## config.mk

```make
export PLATFORM = ihp-sg13g2
export DESIGN_NAME = param_counter
export DESIGN_NICKNAME = d
export VERILOG_FILES = /design/src/rtl/param_counter_pkg.sv /design/src/rtl/param_counter_prescaler.sv /design/src/rtl/param_counter.sv
export SDC_FILE = /design/constraint.sdc
export NUM_CORES = 1
export LEC_CHECK = 0
export ABC_AREA = 1
export BUFFER_PORTS_ARGS = -buffer_cell sg13g2_buf_2
export CAP_MARGIN = 20
export CORE_MARGIN = 20
export CORE_UTILIZATION = 60
export DETAILED_ROUTE_END_ITERATION = 7
export HOLD_SLACK_MARGIN = 0.12
export MAX_ROUTING_LAYER = Metal4
export PLACE_DENSITY = 0.9
export SLEW_MARGIN = 20
export SYNTH_ARGS = -nofsm -noshare
export SYNTH_HDL_FRONTEND = slang
export SYNTH_HIERARCHICAL = 1
export SYNTH_SLANG_ARGS = --single-unit
```

## constraint.sdc

```tcl
create_clock -name clk -period 3.1 [get_ports clk]
set_input_delay 0 -clock clk [delete_from_list [all_inputs] [get_ports clk]]
set_output_delay 0 -clock clk [all_outputs]
set_load 0.1 [all_outputs]
```

## src/rtl/param_counter_pkg.sv

```systemverilog
// param_counter_pkg: shared encodings for the parameterised counter.
// Holds the mode encodings and the one-shot FSM state type.
package param_counter_pkg;

    localparam logic [1:0] MODE_WRAP    = 2'd0;
    localparam logic [1:0] MODE_SAT     = 2'd1;
    localparam logic [1:0] MODE_ONESHOT = 2'd2;

    typedef enum logic [1:0] {
        IDLE = 2'd0,
        RUN  = 2'd1,
        DONE = 2'd2
    } state_t;

endpackage

```

## src/rtl/param_counter_prescaler.sv

```systemverilog
// param_counter_prescaler: enable divider, one tick every div+1 enabled cycles.
// Ports: clk, rst_n (sync, active-low), en, clr, div -> tick.
module param_counter_prescaler
    import param_counter_pkg::*;
#(
    parameter int PRESCALE_W = 4
) (
    input  logic                  clk,
    input  logic                  rst_n,
    input  logic                  en,
    input  logic                  clr,
    input  logic [PRESCALE_W-1:0] div,
    output logic                  tick
);

    logic [PRESCALE_W-1:0] pcnt;

    assign tick = en && (pcnt == div);

    // A shrunk divisor can leave pcnt above div; restart the phase.
    always_ff @(posedge clk) begin
        if (!rst_n) begin
            pcnt <= '0;
        end else if (clr || (pcnt > div)) begin
            pcnt <= '0;
        end else if (en) begin
            pcnt <= tick ? '0 : pcnt + 1'b1;
        end
    end

endmodule

```

## src/rtl/param_counter.sv

```systemverilog
// param_counter: up/down counter with wrap, saturate and one-shot modes.
// Ports: clk, rst_n (sync, active-low), en, dir, mode, limit, load,
//        load_val, start, div -> count, tc, busy, done.
// Macro PARAM_COUNTER_PRESCALE_EN enables the div+1 prescaler.
module param_counter
    import param_counter_pkg::*;
#(
    parameter int WIDTH      = 8,
    parameter int PRESCALE_W = 4
) (
    input  logic                  clk,
    input  logic                  rst_n,
    input  logic                  en,
    input  logic                  dir,
    input  logic [1:0]            mode,
    input  logic [WIDTH-1:0]      limit,
    input  logic                  load,
    input  logic [WIDTH-1:0]      load_val,
    input  logic                  start,
    input  logic [PRESCALE_W-1:0] div,
    output logic [WIDTH-1:0]      count,
    output logic                  tc,
    output logic                  busy,
    output logic                  done
);

    state_t           state;
    state_t           state_n;
    logic [WIDTH-1:0] count_n;
    logic [WIDTH-1:0] term;
    logic [WIDTH-1:0] stepped;
    logic             tc_n;
    logic             tick;
    logic             is_os;
    logic             is_sat;
    logic             at_term;
    logic             restart;
    logic             pclr;
    logic             stepping;

    assign is_os    = (mode == MODE_ONESHOT);
    assign is_sat   = (mode == MODE_SAT);
    assign term     = dir ? limit : '0;
    assign at_term  = (count == term);
    assign stepped  = dir ? count + 1'b1 : count - 1'b1;
    assign restart  = start && is_os && !load;
    assign pclr     = load || restart;
    assign stepping = en && tick && !pclr &&
                      (!is_os || (state == RUN));

`ifdef PARAM_COUNTER_PRESCALE_EN
    param_counter_prescaler #(
        .PRESCALE_W(PRESCALE_W)
    ) u_prescaler (
        .clk  (clk),
        .rst_n(rst_n),
        .en   (en),
        .clr  (pclr),
        .div  (div),
        .tick (tick)
    );
`else
    logic unused_div;
    assign unused_div = ^div;
    assign tick       = 1'b1;
`endif

    always_comb begin
        state_n = state;
        count_n = count;
        tc_n    = 1'b0;
        if (load) begin
            count_n = load_val;
            state_n = IDLE;
        end else if (restart) begin
            count_n = dir ? '0 : limit;
            state_n = RUN;
        end else begin
            if (!is_os) begin
                state_n = IDLE;
            end
            if (stepping) begin
                unique case (1'b1)
                    is_os: begin
                        // Already at terminal (e.g. limit=0) ends the run.
                        if (!at_term) begin
                            count_n = stepped;
                        end
                        if (at_term || (stepped == term)) begin
                            state_n = DONE;
                            tc_n    = 1'b1;
                        end
                    end
                    is_sat: begin
                        if (!at_term) begin
                            count_n = stepped;
                            tc_n    = (stepped == term);
                        end
                    end
                    default: begin
                        if (at_term) begin
                            count_n = dir ? '0 : limit;
                        end else begin
                            count_n = stepped;
                        end
                        tc_n = (count_n == term);
                    end
                endcase
            end
        end
    end

    always_ff @(posedge clk) begin
        if (!rst_n) begin
            state <= IDLE;
            count <= '0;
            tc    <= 1'b0;
        end else begin
            state <= state_n;
            count <= count_n;
            tc    <= tc_n;
        end
    end

    assign busy = is_os ? (state == RUN) : en;
    assign done = is_os && (state == DONE);

endmodule
```

## ihp-sg13g2_excerpts/config.mk

```make
# Some lines of ihp-sg13g2/config.mk
# The design's config.mk overrides what is set with ?=.
export DONT_USE_CELLS += \
sg13g2_lgcp_1 \
sg13g2_sighold \
sg13g2_slgcp_1 \
sg13g2_dfrbp_2
export IO_PLACER_V ?= Metal2
export IO_PLACER_H ?= Metal3
export CORE_MARGIN ?= 17.5
export PLACE_DENSITY ?= 0.65
export MIN_ROUTING_LAYER    ?= Metal2
export MAX_ROUTING_LAYER    ?= Metal5
```

## ihp-sg13g2_excerpts/tech.lef

```lef
# Some lines of ihp-sg13g2/lef/sg13g2_tech.lef
LAYER Metal2
  TYPE ROUTING ;
  DIRECTION VERTICAL ;
  PITCH 0.48 ;
  WIDTH 0.20 ;
END Metal2
LAYER Metal3
  TYPE ROUTING ;
  DIRECTION HORIZONTAL ;
  PITCH 0.42 ;
  WIDTH 0.20 ;
END Metal3
LAYER Metal4
  TYPE ROUTING ;
  DIRECTION VERTICAL ;
  PITCH 0.48 ;
  WIDTH 0.20 ;
END Metal4
LAYER Metal5
  TYPE ROUTING ;
  DIRECTION HORIZONTAL ;
  PITCH 0.42 ;
  WIDTH 0.20 ;
END Metal5
# Some lines of ihp-sg13g2/lef/sg13g2_stdcell.lef
SITE CoreSite
  CLASS CORE ;
  SIZE 0.48 BY 3.78 ;
END CoreSite
```

## ihp-sg13g2_excerpts/setRC.tcl

```tcl
# Some lines of ihp-sg13g2/setRC.tcl
# kohm/um and pF/um, for estimates until the routed wires are extracted.
set_layer_rc -layer Metal2 -resistance 2.53519E-03 -capacitance 1.69121E-04
set_layer_rc -layer Metal3 -resistance 1.54329E-03 -capacitance 1.82832E-04
set_layer_rc -layer Metal4 -resistance 6.31424E-04 -capacitance 1.66454E-04
set_layer_rc -layer Metal5 -resistance 6.84051E-04 -capacitance 8.57431E-05
set_wire_rc -signal -resistance 2.07259E-03 -capacitance 1.73072E-04
set_wire_rc -clock -resistance 2.48603E-03 -capacitance 1.44812E-04
```

## ihp-sg13g2_excerpts/cells.lib

```liberty
/* An excerpt, not the whole library; the values are those that the flow read. It holds, for a
   selection of cell families, the type with the most total area after synthesis of run 1. It also
   covers part of the worst setup path after layout of run 1. Delay tables are given for some arcs
   of that path, cut to the rows and columns near its slews and loads. Everything else is left out.
   */
/* ihp-sg13g2/lib/sg13g2_stdcell_typ_1p20V_25C.lib */
library (sg13g2_stdcell_typ_1p20V_25C) {
  delay_model : table_lookup;
  capacitive_load_unit (1,pf);
  leakage_power_unit : "1pW";
  time_unit : "1ns";
  voltage_unit : "1V";
  input_threshold_pct_fall : 50;
  input_threshold_pct_rise : 50;
  nom_temperature : 25;
  nom_voltage : 1.2;
  output_threshold_pct_fall : 50;
  output_threshold_pct_rise : 50;
  slew_lower_threshold_pct_fall : 20;
  slew_lower_threshold_pct_rise : 20;
  slew_upper_threshold_pct_fall : 80;
  slew_upper_threshold_pct_rise : 80;
  operating_conditions (sg13g2_stdcell_typ_1p20V_25C) {
    process : 1;
    temperature : 25;
    voltage : 1.2;
  }
  lu_table_template (TIMING_DELAY_7x7ds1) {
    variable_1 : input_net_transition;
    variable_2 : total_output_net_capacitance;
  }
  cell (sg13g2_a21oi_1) {
    area : 9.072;
    pin (Y) {
      direction : "output";
      function : "!((A1*A2)+B1)";
      timing () {
        related_pin : "A1";
        timing_sense : negative_unate;
        timing_type : combinational;
        cell_rise (TIMING_DELAY_7x7ds1) {
          index_1 ("0.0186, 0.0966");
          index_2 ("0.001, 0.0234, 0.039");
          values ( \
            "0.0469102, 0.178703, 0.268736", \
            "0.0726478, 0.211162, 0.301619" \
          );
        }
      }
    }
    pin (A1) {
      direction : "input";
      capacitance : 0.00301392;
      rise_capacitance : 0.00298592;
      fall_capacitance : 0.00304192;
    }
    pin (A2) {
      direction : "input";
      capacitance : 0.00304949;
      rise_capacitance : 0.00309582;
      fall_capacitance : 0.00300316;
    }
    pin (B1) {
      direction : "input";
      capacitance : 0.00287829;
      rise_capacitance : 0.0029488;
      fall_capacitance : 0.00280779;
    }
  }
  cell (sg13g2_buf_1) {
    area : 7.2576;
    pin (X) {
      direction : "output";
      function : "A";
      timing () {
        related_pin : "A";
        timing_sense : positive_unate;
        timing_type : combinational;
        cell_fall (TIMING_DELAY_7x7ds1) {
          index_1 ("0.0186, 0.0966");
          index_2 ("0.0234, 0.039");
          values ( \
            "0.107891, 0.142774", \
            "0.142136, 0.177085" \
          );
        }
      }
    }
    pin (A) {
      direction : "input";
      capacitance : 0.00226339;
      rise_capacitance : 0.00229273;
      fall_capacitance : 0.00223405;
    }
  }
  cell (sg13g2_dfrbpq_1) {
    area : 48.9888;
    cell_leakage_power : 510.516;
    pin (Q) {
      direction : "output";
      function : "IQ";
    }
    pin (CLK) {
      direction : "input";
      capacitance : 0.00276968;
      rise_capacitance : 0.00296935;
      fall_capacitance : 0.00253673;
    }
    pin (D) {
      direction : "input";
      capacitance : 0.00141962;
      rise_capacitance : 0.00140953;
      fall_capacitance : 0.00142972;
    }
    pin (RESET_B) {
      direction : "input";
      capacitance : 0.00508666;
      rise_capacitance : 0.00509659;
      fall_capacitance : 0.00507838;
    }
    ff (IQ,IQN) {
      clear : "RESET_B'";
      clocked_on : "CLK";
      next_state : "D";
    }
  }
  cell (sg13g2_inv_1) {
    area : 5.4432;
    pin (Y) {
      direction : "output";
      function : "!(A)";
      timing () {
        related_pin : "A";
        timing_sense : negative_unate;
        timing_type : combinational;
        cell_fall (TIMING_DELAY_7x7ds1) {
          index_1 ("0.0966, 0.174");
          index_2 ("0.0234, 0.039");
          values ( \
            "0.11785, 0.155482", \
            "0.151895, 0.196172" \
          );
        }
      }
    }
    pin (A) {
      direction : "input";
      capacitance : 0.00286745;
      rise_capacitance : 0.0029192;
      fall_capacitance : 0.00281571;
    }
  }
  cell (sg13g2_nand2_1) {
    area : 7.2576;
    cell_leakage_power : 81.2456;
    pin (Y) {
      direction : "output";
      function : "!(A*B)";
    }
    pin (A) {
      direction : "input";
      capacitance : 0.00288593;
      rise_capacitance : 0.00292764;
      fall_capacitance : 0.00284422;
    }
    pin (B) {
      direction : "input";
      capacitance : 0.00297812;
      rise_capacitance : 0.00309603;
      fall_capacitance : 0.0028602;
    }
  }
  cell (sg13g2_xnor2_1) {
    area : 14.5152;
    cell_leakage_power : 194.767;
    pin (Y) {
      direction : "output";
      function : "!(A^B)";
      timing () {
        related_pin : "A";
        timing_sense : non_unate;
        timing_type : combinational;
        cell_rise (TIMING_DELAY_7x7ds1) {
          index_1 ("0.0966, 0.174");
          index_2 ("0.001, 0.0234");
          values ( \
            "0.0819378, 0.218583", \
            "0.0990472, 0.246367" \
          );
        }
      }
    }
    pin (A) {
      direction : "input";
      capacitance : 0.00562179;
      rise_capacitance : 0.00565498;
      fall_capacitance : 0.0055886;
    }
    pin (B) {
      direction : "input";
      capacitance : 0.00508831;
      rise_capacitance : 0.00510961;
      fall_capacitance : 0.00506701;
    }
  }
}
```

Yosys cells after proc, flatten, opt, wreduce, memory -nomap -nowiden:

Index checks and enable logic that the tools add are counted.

* memories: 0
* input port bits: 28
* flip-flop bits (word level): 11
* latch bits: 0
* output and inout bits: 11
* bits in writable memories: 0
* ROM bits: 0

* shift operators: 0
* reduce and logical (&&, ||, !) cells: 17
* magnitude comparators: 0
* eq/ne operators: 8
* $mul: 0
* add/sub/neg operators: 2
* bitwise operators: 2
* divide/modulo/power cells: 0
* multiplexer cells: 22

Operators by type and width (count)
* 8-bit two-way mux: 13
* 8-bit == test: 3
* 8-bit by 1-bit adder with 8-bit output, second input constant: 1
* 2-bit two-way mux: 4
* 8-bit by 1-bit subtractor with 8-bit output, second input constant: 1
* 1-bit logical AND: 5
* 2-bit by 1-bit == test with 1-bit output, second input constant: 2
* 2-bit == test, second input constant: 2
* 1-bit two-way mux: 4
* 4-bit by 3-bit != test with 1-bit output, second input constant: 1
* 2-bit OR reduction: 2
* 4-bit OR reduction: 1
* 1-bit zero test: 3
* 1-bit logical OR: 3
* 3-bit nonzero test: 1
* 3-bit OR reduction: 1
* 1-bit inverter: 2
* 1-bit case mux with 2 select lines: 1
* 2-bit AND reduction: 1

Depth between registers and ports, before layout:

Gate-level depths: netlist of run 1.

* depth in word-level cells: 14
* gate-level depth with buffers: 17
* mapped depth without buffers: 15

Worst setup path before layout of run 1:

Ideal clock, no wire load.

* kind: flip-flop to flip-flop
* start: register count[0]
* end: register tc
* clock period less this slack: 1765 ps
* cell stages (with the launch flop): 16
* arrival time: 1642 ps
* slack: 1335 ps
* setup time: 123 ps
* path through: dfrbpq_1 inv_1 xnor2_1 nand2_2 nor2_2 nand2_2 buf_4 o21ai_1 nor2_1 nor2b_1 nand2_1 nor2b_1 nand2_1 nor2b_2 nand3_1 a21oi_1

* cells in the longest elaborated chain, start to end: 9
* elaborated cells on any way between the ends: 15

RTL lines
* start: declaration: line param_counter.sv:21 `output logic [WIDTH-1:0] count,`
* start signal: assignment: line param_counter.sv:120 `count <= count_n;`
* 8-bit by 1-bit subtractor with 8-bit output / 8-bit by 1-bit adder with 8-bit output (equally long branches): line param_counter.sv:45 `assign stepped = dir ? count + 1'b1 : count - 1'b1;`
* 8-bit two-way mux: line param_counter.sv:45
* 8-bit two-way mux: line param_counter.sv:101 `if (at_term) begin`
* 8-bit two-way mux: line param_counter.sv:83 `unique case (1'b1)`
* 8-bit two-way mux: line param_counter.sv:82 `if (stepping) begin`
* 8-bit two-way mux: line param_counter.sv:75 `end else if (restart) begin`
* 8-bit two-way mux: line param_counter.sv:72 `if (load) begin`
* 8-bit == test: line param_counter.sv:106 `tc_n = (count_n == term);`
* 1-bit case mux with 2 select lines (*): line param_counter.sv:83
* end signal: assignment: line param_counter.sv:121 `tc <= tc_n;`
* end: declaration: line param_counter.sv:22 `output logic tc,`

Every way passes the cells marked *; elsewhere a longest branch is shown, timed or not. The select of a mux whose other input is x is not followed.
A chain may end at the register's enable or synchronous reset.

Final worst setup path of run 1:

Ends and elaborated chain as after synthesis.

The excerpt's cells in the synthesized netlist of run 1:

Instances and area
* dfrbpq_1: count 11, area 538.9 sq um
* nand2_1: count 66, area 479.0 sq um
* xnor2_1: count 17, area 246.8 sq um
* inv_1: count 33, area 179.6 sq um
* a21oi_1: count 17, area 154.2 sq um
* buf_1: count 2, area 14.5 sq um
* types not in the excerpt (22): count 130, area 1259.2 sq um
* all cells: count 276, area 2872.2 sq um

Slew, load and delay along the final worst setup path of run 1:

Extracted parasitics: loads include the wires, and delays are computed at the effective capacitance, not at the whole load.

* kind: flip-flop to flip-flop
* launch clock arrival: 0.1768 ns

Arcs
* dfrbpq_1: timing arc CLK->Q, edge in and out rise->rise, wire delay to the input 0.0000 ns, input transition 0.0756 ns, load capacitance 0.0342 pF, arc delay 0.2790 ns
* inv_1: timing arc A->Y, edge in and out rise->fall, wire delay to the input 0.0006 ns, input transition 0.1440 ns, load capacitance 0.0254 pF, arc delay 0.1438 ns
* xnor2_1: timing arc A->Y, edge in and out fall->rise, wire delay to the input 0.0003 ns, input transition 0.1044 ns, load capacitance 0.0132 pF, arc delay 0.1584 ns
* nand2_2: timing arc A->Y, edge in and out rise->fall, wire delay to the input 0.0002 ns, input transition 0.1387 ns, load capacitance 0.0065 pF, arc delay 0.0712 ns
* nor2_2: timing arc A->Y, edge in and out fall->rise, wire delay to the input 0.0000 ns, input transition 0.0510 ns, load capacitance 0.0238 pF, arc delay 0.1198 ns
* nand2_2: timing arc A->Y, edge in and out rise->fall, wire delay to the input 0.0003 ns, input transition 0.1151 ns, load capacitance 0.0186 pF, arc delay 0.1003 ns
* buf_1: timing arc A->X, edge in and out fall->fall, wire delay to the input 0.0000 ns, input transition 0.0793 ns, load capacitance 0.0387 pF, arc delay 0.1683 ns
* o21ai_1: timing arc A2->Y, edge in and out fall->rise, wire delay to the input 0.0004 ns, input transition 0.1250 ns, load capacitance 0.0038 pF, arc delay 0.1168 ns
* nor2_1: timing arc B->Y, edge in and out rise->fall, wire delay to the input 0.0000 ns, input transition 0.0882 ns, load capacitance 0.0058 pF, arc delay 0.0569 ns
* nor2b_1: timing arc A->Y, edge in and out fall->rise, wire delay to the input 0.0000 ns, input transition 0.0372 ns, load capacitance 0.0068 pF, arc delay 0.0758 ns
* nand2_1: timing arc A->Y, edge in and out rise->fall, wire delay to the input 0.0001 ns, input transition 0.0746 ns, load capacitance 0.0040 pF, arc delay 0.0609 ns
* nor2b_1: timing arc A->Y, edge in and out fall->rise, wire delay to the input 0.0000 ns, input transition 0.0440 ns, load capacitance 0.0034 pF, arc delay 0.0574 ns
* nand2_1: timing arc A->Y, edge in and out rise->fall, wire delay to the input 0.0000 ns, input transition 0.0505 ns, load capacitance 0.0066 pF, arc delay 0.0651 ns
* nor2b_2: timing arc A->Y, edge in and out fall->rise, wire delay to the input 0.0000 ns, input transition 0.0530 ns, load capacitance 0.0066 pF, arc delay 0.0573 ns
* nand3_1: timing arc C->Y, edge in and out rise->fall, wire delay to the input 0.0001 ns, input transition 0.0500 ns, load capacitance 0.0046 pF, arc delay 0.0895 ns
* a21oi_1: timing arc A1->Y, edge in and out fall->rise, wire delay to the input 0.0000 ns, input transition 0.0636 ns, load capacitance 0.0048 pF, arc delay 0.0847 ns
* dlygate4sd3_1: timing arc A->X, edge in and out rise->rise, wire delay to the input 0.0001 ns, input transition 0.0699 ns, load capacitance 0.0046 pF, arc delay 0.3841 ns

* arrival time: 2.2685 ns
* data required time: 3.1673 ns
* slack: 0.8988 ns

==> results of run 1 <==
-- cell families after synthesis --
logic type | Yosys count
AND/OR/NAND/NOR | 159
XOR/XNOR | 18
other | 1
buffers and inverters | 43
AO/OA/AOI/OAI | 44
flip-flops | 11
-- area by class of cell --
class	instances	area, um^2	area share, %
clock buffers	3	27.2	0.797
flip-flops and latches	11	539	15.8
tie cells	11	79.8	2.34
clock inverters	1	5.44	0.159
inverters	36	205	6.00
repair buffers	53	555	16.3
multi-input cells	221	2000	58.7
-- cells in the mapped netlist --
cell type,n
sg13g2_a21o_1,1
sg13g2_a21oi_1,17
sg13g2_a221oi_1,8
sg13g2_a22oi_1,1
sg13g2_and2_1,2
sg13g2_buf_1,2
sg13g2_buf_16,1
sg13g2_buf_2,2
sg13g2_buf_4,1
sg13g2_buf_8,1
sg13g2_dfrbpq_1,11
sg13g2_inv_1,33
sg13g2_inv_2,2
sg13g2_inv_4,1
sg13g2_nand2_1,66
sg13g2_nand2_2,7
sg13g2_nand2b_1,7
sg13g2_nand3_1,34
sg13g2_nand3b_1,1
sg13g2_nor2_1,28
sg13g2_nor2_2,2
sg13g2_nor2b_1,7
sg13g2_nor2b_2,1
sg13g2_nor3_1,4
sg13g2_o21ai_1,17
sg13g2_tiehi,1
sg13g2_xnor2_1,17
sg13g2_xor2_1,1
-- layer usage --
layer / routed length (um) / global-route usage [%] / share of wire (%)
Metal3: 2820 / 11.6 / 41
Metal2: 3500 / 22.0 / 51
Metal5: 0 / - / 0
Metal4: 532 / 0.160 / 7.8
-- worst max-delay path, delay by kind of cell, from the launching register on --
family | cells | cell delay (ps)
flops | 1 | 280
buf+inv | 3 | 690
xor+xnor | 1 | 160
simple gates | 10 | 770
compound gates | 2 | 200
-- power by group through the flow --
stage | registers [mW] | logic, mW | clock network (mW)
global placement | 0.217 | 0.237 | 0
global route | 0.214 | 0.281 | 0.0615
CTS | 0.213 | 0.254 | 0.0564
floorplan | 0.252 | 0.159 | 0
finish | 0.213 | 0.259 | 0.0567
detailed placement | 0.217 | 0.243 | 0
-- registers in the layout, summed over array words and instances, names as in the netlist --
register and cells:
count 8, state 2, tc 1
-- repair_timing --
action,in CTS,in global routing
hold endpoints to repair,10,0
setup endpoints to repair,0,0
hold buffers,12,0
-- final timing paths --
kind	from	to	slack, ps	depth (start not counted)
min	load_val[4]	count[4]$_SDFFE_PN0P_	120	3
min reg2reg	state[1]$_SDFF_PP0_	state[1]$_SDFF_PP0_	330	2
max reg2reg	count[0]$_SDFFE_PN0P_	tc$_SDFF_PP0_	900	16
max	count[0]$_SDFFE_PN0P_	tc$_SDFF_PP0_	900	16
==> flow_summary_export.csv, run 1 <==
group,metric,value,unit
synthesis,syn_area_per_cell,10.4,um^2
final_layout,synthesis_to_layout_area_growth,19.0,%
synthesis,synth-compound-area-share,15.6,%
clock_tree,cts.root.buffer_cell,"sg13g2_buf_2",
floorplan,start_util,65.1,%
worst_setup_path,timing.critical_path.slowest_cell_delay,380,ps
routing,wirelength,6850,um
run_status,outcome,"finished, final reports clean",
timing,final_min_period_over_clock_period,71.0,%
grt,largest_net_degree_at_the_start_of_global_routing,9,
placed_design,dpl.hpwl,5450,um
worst_setup_path,start_kind,"flop",
synthesis,synth-seq-area-share,18.8,%
worst_setup_path,slowest_stage,"sg13g2_dlygate4sd3_1",
routing,drtAntennaViolNets,0,
routing,route.detailed.drc,0,
run,cap_viol_max_count,0,
synthesis,synth-xor-area-share,9.10,%
final_layout,layoutNonFillerInstCount,336,
synthesis,ys_top_cells_by_area,"sg13g2_dfrbpq_1, sg13g2_nand2_1, sg13g2_nand3_1",
pwr,irDropWorstVdd,0.00244,V
worst_setup_path,cp.arrival,2270,ps
synthesis,yosys.area_share.simple,45.1,%
floorplan,well_tap_count,0,
final_layout,diodes,0,
timing,final-setup-viol-count,0,
placed_design,portBuffers,34,
grt,groute.usage.overall,11.3,%
synthesis,synthCells,276,
timing,final.setup.tns,0,ps
timing,pins_over_their_fanout_limit,0,
clock_tree,clock_tree.htree_level_count,1,
placed_design,gp_congestion,0.635,
synthesis,yosysTopAreaCellShare,18.8,%
clock_tree,clock_latency_on_the_worst_skew_pair,180,ps
clock_tree,clock-sinks,11,
synthesis,synth_seq_cells,11,
clock_tree,numCtsBuffers,3,
timing,worst_tran_pin_value,294,ps
floorplan,placeableCoreArea,0.00441,mm^2
timing,report.final.hold_viol_count,0,
clock_tree,path_clk_slew,80,ps
grt,first_global_vias,1907,
worst_setup_path,cp_cell_sequence,"inv_1 -> xnor2_1 -> nand2_2 -> nor2_2 -> nand2_2 -> buf_1 -> o21ai_1 -> nor2_1 -> nor2b_1 -> nand2_1 -> nor2b_1 -> nand2_1 -> nor2b_2 -> nand3_1 -> a21oi_1 -> dlygate4sd3_1",
clock_tree,ctsLongestPathBuffers,2,
grt,antenna_found_initial,0,
routing,wl_per_cell,20.4,um
synthesis,synth_comb_area_leader,"simple AND/OR/NAND/NOR gates",
pwr,power.internal,0.318,mW
clock_tree,cts.repair.resized,0,
routing,drt-vias-per-instance,5.93,
worst_setup_path,critPathRequiredTime,3170,ps
floorplan,ioPinCount,39,
min_path,tightest_hold_check_type,"in2reg",
final_layout,utilization,77.5,%
grt,grt_pass1_wl,11200,um
grt,grt_overflow_total,0,
synthesis,post_synth_mux_area_share,0,%
worst_setup_path,critPathKind,"reg2reg",
floorplan,die_width,109,um
synthesis,synth.cell_area,0.00287,mm^2
placed_design,pre_cts_ws,1120,ps
timing,hold_slack,116,ps
final_layout,stdcell_area,0.00342,mm^2
pwr,share_seq_of_total_power,40.3,%
worst_setup_path,critical_path.max_fanout,8,
worst_setup_path,cp-end-kind,"flop",
final_layout,filler_cells_inserted,222,
final_layout,final_cell_mix,"sg13g2_nand2_1, sg13g2_buf_2, sg13g2_inv_1, sg13g2_nand3_1, sg13g2_nor2_1",
timing,max_freq,0.454,GHz
timing,fin_skew,1.39,ps
timing,post-route-worst-setup-slack,899,ps
pwr,totalPowerFinal,0.528,mW
timing,final_period_minus_worst_setup_slack,2200,ps
synthesis,synth_warnings,3,
clock_tree,total_setup_buffers_inserted_after_cts,0,
final_layout,mostFrequentLayoutCell,"sg13g2_nand2_1",
routing,drtPass1Iterations,4,
synthesis,synth.distinct_cells,28,
timing,timing.max_slew.rel_slack,88.3,%
routing,vias,1992,
timing,rsz_0062_raised_after_global_routing,"no",
floorplan,rows,17,
pwr,clock_power_share,10.7,%
pwr,power.density_cell_area,155,mW/mm^2
final_layout,fraction_of_layout_instances_using_a_drive_strength_above_1,14.9,%
placed_design,dp_cells,320,
synthesis,yosysTopAreaCell,"sg13g2_dfrbpq_1",
timing,slew_viol_final,0,
clock_tree,tritoncts,"done",
pwr,pwr-share-comb,48.9,%
final_layout,nNetsFinal,365,
pwr,static-leakage-power,80.1,nW
routing,drt_first_iter_violations,184,
floorplan,die-height,109,um
placed_design,post_dp_cell_area,0.00319,mm^2
floorplan,die_area,0.0119,mm^2
pwr,switchingPower,0.210,mW
pwr,power.share.switching,39.8,%
(Power assumes the default switching activity.)
==> inputs of run 2 (changes only) <==
Settings changed: CORE_ASPECT_RATIO set to 0.75, CORE_UTILIZATION 60 to 52, PLACE_DENSITY 0.9 to 0.83.
Clock period 3.1 ns to 1.8 ns, I/O delays scaled along.
==> run 2 against run 1 <==
Sequential cell count is the same. Power grew 80%. Highest routed layer unchanged. Register-to-register slack lost 730 ps. Sequential share of layout area shrank 0.22 points. Wire length shrank 2.2%. Critical path type unchanged. Die area grew 10%.
==> flow_summary_export.csv, run 2 (synthesized netlist as in run 1, its figures left out) <==
group,metric,value,unit
routing,route.detailed.drc,0,
pwr,switchingPower,0.366,mW
placed_design,portBuffers,34,
clock_tree,numCtsBuffers,3,
placed_design,gp_congestion,0.642,
pwr,clock_power_share,13.6,%
worst_setup_path,rrSetupSlack,170,ps
timing,max_freq,0.613,GHz
routing,wl_per_cell,19.5,um
worst_setup_path,critPathRequiredTime,1820,ps
final_layout,nNetsFinal,373,
timing,final-setup-viol-count,0,
routing,drt-metal2-wl,3320,um
worst_setup_path,critical_path.max_fanout,8,
timing,final_period_minus_worst_setup_slack,1630,ps
final_layout,mostFrequentLayoutCell,"sg13g2_nand2_1",
timing,final_min_period_over_clock_period,90.7,%
floorplan,die_area,0.0131,mm^2
routing,drt_first_iter_violations,150,
timing,worst_tran_pin_value,319,ps
clock_tree,clock_latency_on_the_worst_skew_pair,180,ps
run_status,outcome,"finished, final reports clean",
grt,grt_overflow_total,0,
worst_setup_path,cp.arrival,1660,ps
timing,report.final.hold_viol_count,0,
pwr,power.density_cell_area,272,mW/mm^2
final_layout,synthesis_to_layout_area_growth,21.4,%
floorplan,die-height,104,um
grt,largest_net_degree_at_the_start_of_global_routing,9,
timing,pins_over_their_fanout_limit,0,
grt,grt_pass1_wl,11000,um
floorplan,start_util,55.6,%
pwr,static-leakage-power,118,nW
final_layout,largest-register,"count",
final_layout,fraction_of_layout_instances_using_a_drive_strength_above_1,16.0,%
routing,metal3RoutedLength,3090,um
floorplan,placeableCoreArea,0.00517,mm^2
worst_setup_path,endpoint_of_the_worst_register_to_register_path,"count[4]$_SDFFE_PN0P_",
clock_tree,path_clk_slew,50,ps
timing,slew_viol_final,0,
routing,wirelength,6700,um
worst_setup_path,start_kind,"flop",
routing,drtPass1Iterations,4,
clock_tree,clock-sinks,11,
final_layout,diodes,0,
floorplan,die_width,126,um
timing,hold_slack,128,ps
timing,fin_skew,7.10,ps
floorplan,well_tap_count,0,
final_layout,top_regs,"count: 8 flops, state: 2 flops, tc: 1 flops",
grt,antenna_found_initial,0,
timing,final.setup.tns,0,ps
grt,groute.usage.overall,9.99,%
clock_tree,ctsLongestPathBuffers,2,
pwr,pwr-share-comb,47.7,%
timing,rsz_0062_raised_after_global_routing,"no",
pwr,share_seq_of_total_power,38.7,%
timing,timing.max_slew.rel_slack,87.3,%
clock_tree,cts.root.buffer_cell,"sg13g2_buf_4",
clock_tree,tritoncts,"done",
min_path,tightest_hold_check_type,"in2reg",
worst_setup_path,timing.critical_path.slowest_cell_delay,240,ps
placed_design,dpl.hpwl,5480,um
final_layout,largest_register_ff_count,8,
min_path,hold_path.startpoint,"mode[1]",
grt,first_global_vias,1963,
routing,drt-vias-per-instance,5.60,
pwr,power.internal,0.583,mW
worst_setup_path,rr_startpoint,"count[5]$_SDFFE_PN0P_",
pwr,power.share.switching,38.6,%
worst_setup_path,reg2reg_depth,11,
final_layout,final_cell_mix,"sg13g2_nand2_1, sg13g2_buf_2, sg13g2_inv_1, sg13g2_nand3_1, sg13g2_nor2_1",
worst_setup_path,critPathKind,"reg2reg",
routing,metal4RoutedLength,300,um
routing,vias,1925,
worst_setup_path,cp_cell_sequence,"inv_1 -> xnor2_1 -> nand2_1 -> nor2_2 -> nand2_2 -> inv_1 -> a21o_1 -> and2_1 -> buf_2 -> a221oi_1 -> a221oi_1",
routing,top_layer,"Metal4",
routing,drtAntennaViolNets,0,
worst_setup_path,cp-end-kind,"flop",
clock_tree,clock_tree.htree_level_count,1,
floorplan,ioPinCount,39,
pwr,irDropWorstVdd,0.00295,V
min_path,min_delay_path_depth,6,
min_path,timing.hold.worst_endpoint,"tc$_SDFF_PP0_",
worst_setup_path,slowest_stage,"sg13g2_dfrbpq_1",
floorplan,rows,16,
run,cap_viol_max_count,0,
[run 2: power groups by stage]
stage	Sequential [mW]	Combinational (mW)	Clock [mW]
6_report	0.368	0.454	0.129
5_1_grt	0.369	0.501	0.135
4_1_cts	0.367	0.441	0.128
3_5_place_dp	0.371	0.426	0
3_3_place_gp	0.370	0.418	0
2_1_floorplan	0.434	0.274	0
[run 2: layout make-up]
class | count | area (um^2)
multi-input combinational | 221 | 2000
clock inverter | 1 | 5.44
fill | 300 | 1680
inverter | 36 | 205
tie | 11 | 79.8
clock buffer | 3 | 43.5
sequential | 11 | 543
timing repair buffer | 61 | 606
[run 2: through the flow]
step                setup WS (ps)  power [mW]  util (%)  std cells  cell area, um^2
floorplan                    34.8       0.707         -        286             2940
global placement              145       0.788      62.3        324             3220
detailed placement           93.6       0.797      62.3        324             3220
CTS                          95.8       0.935      66.4        338             3430
global route                 17.1        1.01      67.5        344             3490
finish                        167       0.950      67.5        344             3490
[run 2: per-layer routing]
layer	up-vias	GRT usage (%)
Metal1	1025	-
Metal2	844	17.7
Metal3	56	11.6
Metal4	0	0.0729
Metal5	-	-
[run 2: worst max path at each step]
| stage | from | end | slack [ps] | cells after the start |
|---|---|---|---|---|
| finish | count[5]$_SDFFE_PN0P_ | count[4]$_SDFFE_PN0P_ | 170 | 11 |
| global route | count[0]$_SDFFE_PN0P_ | state[1]$_SDFF_PP0_ | 20 | 14 |
| CTS | count[1]$_SDFFE_PN0P_ | state[1]$_SDFF_PP0_ | 100 | 13 |
| detailed placement | dir | state[1]$_SDFF_PP0_ | 90 | 15 |
| global placement | dir | state[1]$_SDFF_PP0_ | 140 | 15 |
| floorplan | count[0]$_SDFFE_PN0P_ | tc$_SDFF_PP0_ | 30 | 15 |
[run 2: repair_timing]
item | in CTS | in global routing
gates resized for setup | 0 | 2
endpoints found under the setup margin | 0 | 7
setup buffers | 0 | 6
hold buffers | 10 | 0
endpoints found under the hold margin | 11 | 0
[run 2: critical path, delay by kind of cell (launching register included)]
kind / cells / cell delay, ps
and+or+nand+nor: 4 / 440
DFF: 1 / 240
buffers and inverters: 3 / 350
xor gates and xnor gates: 1 / 110
AOI/OAI and AO/OA: 3 / 360
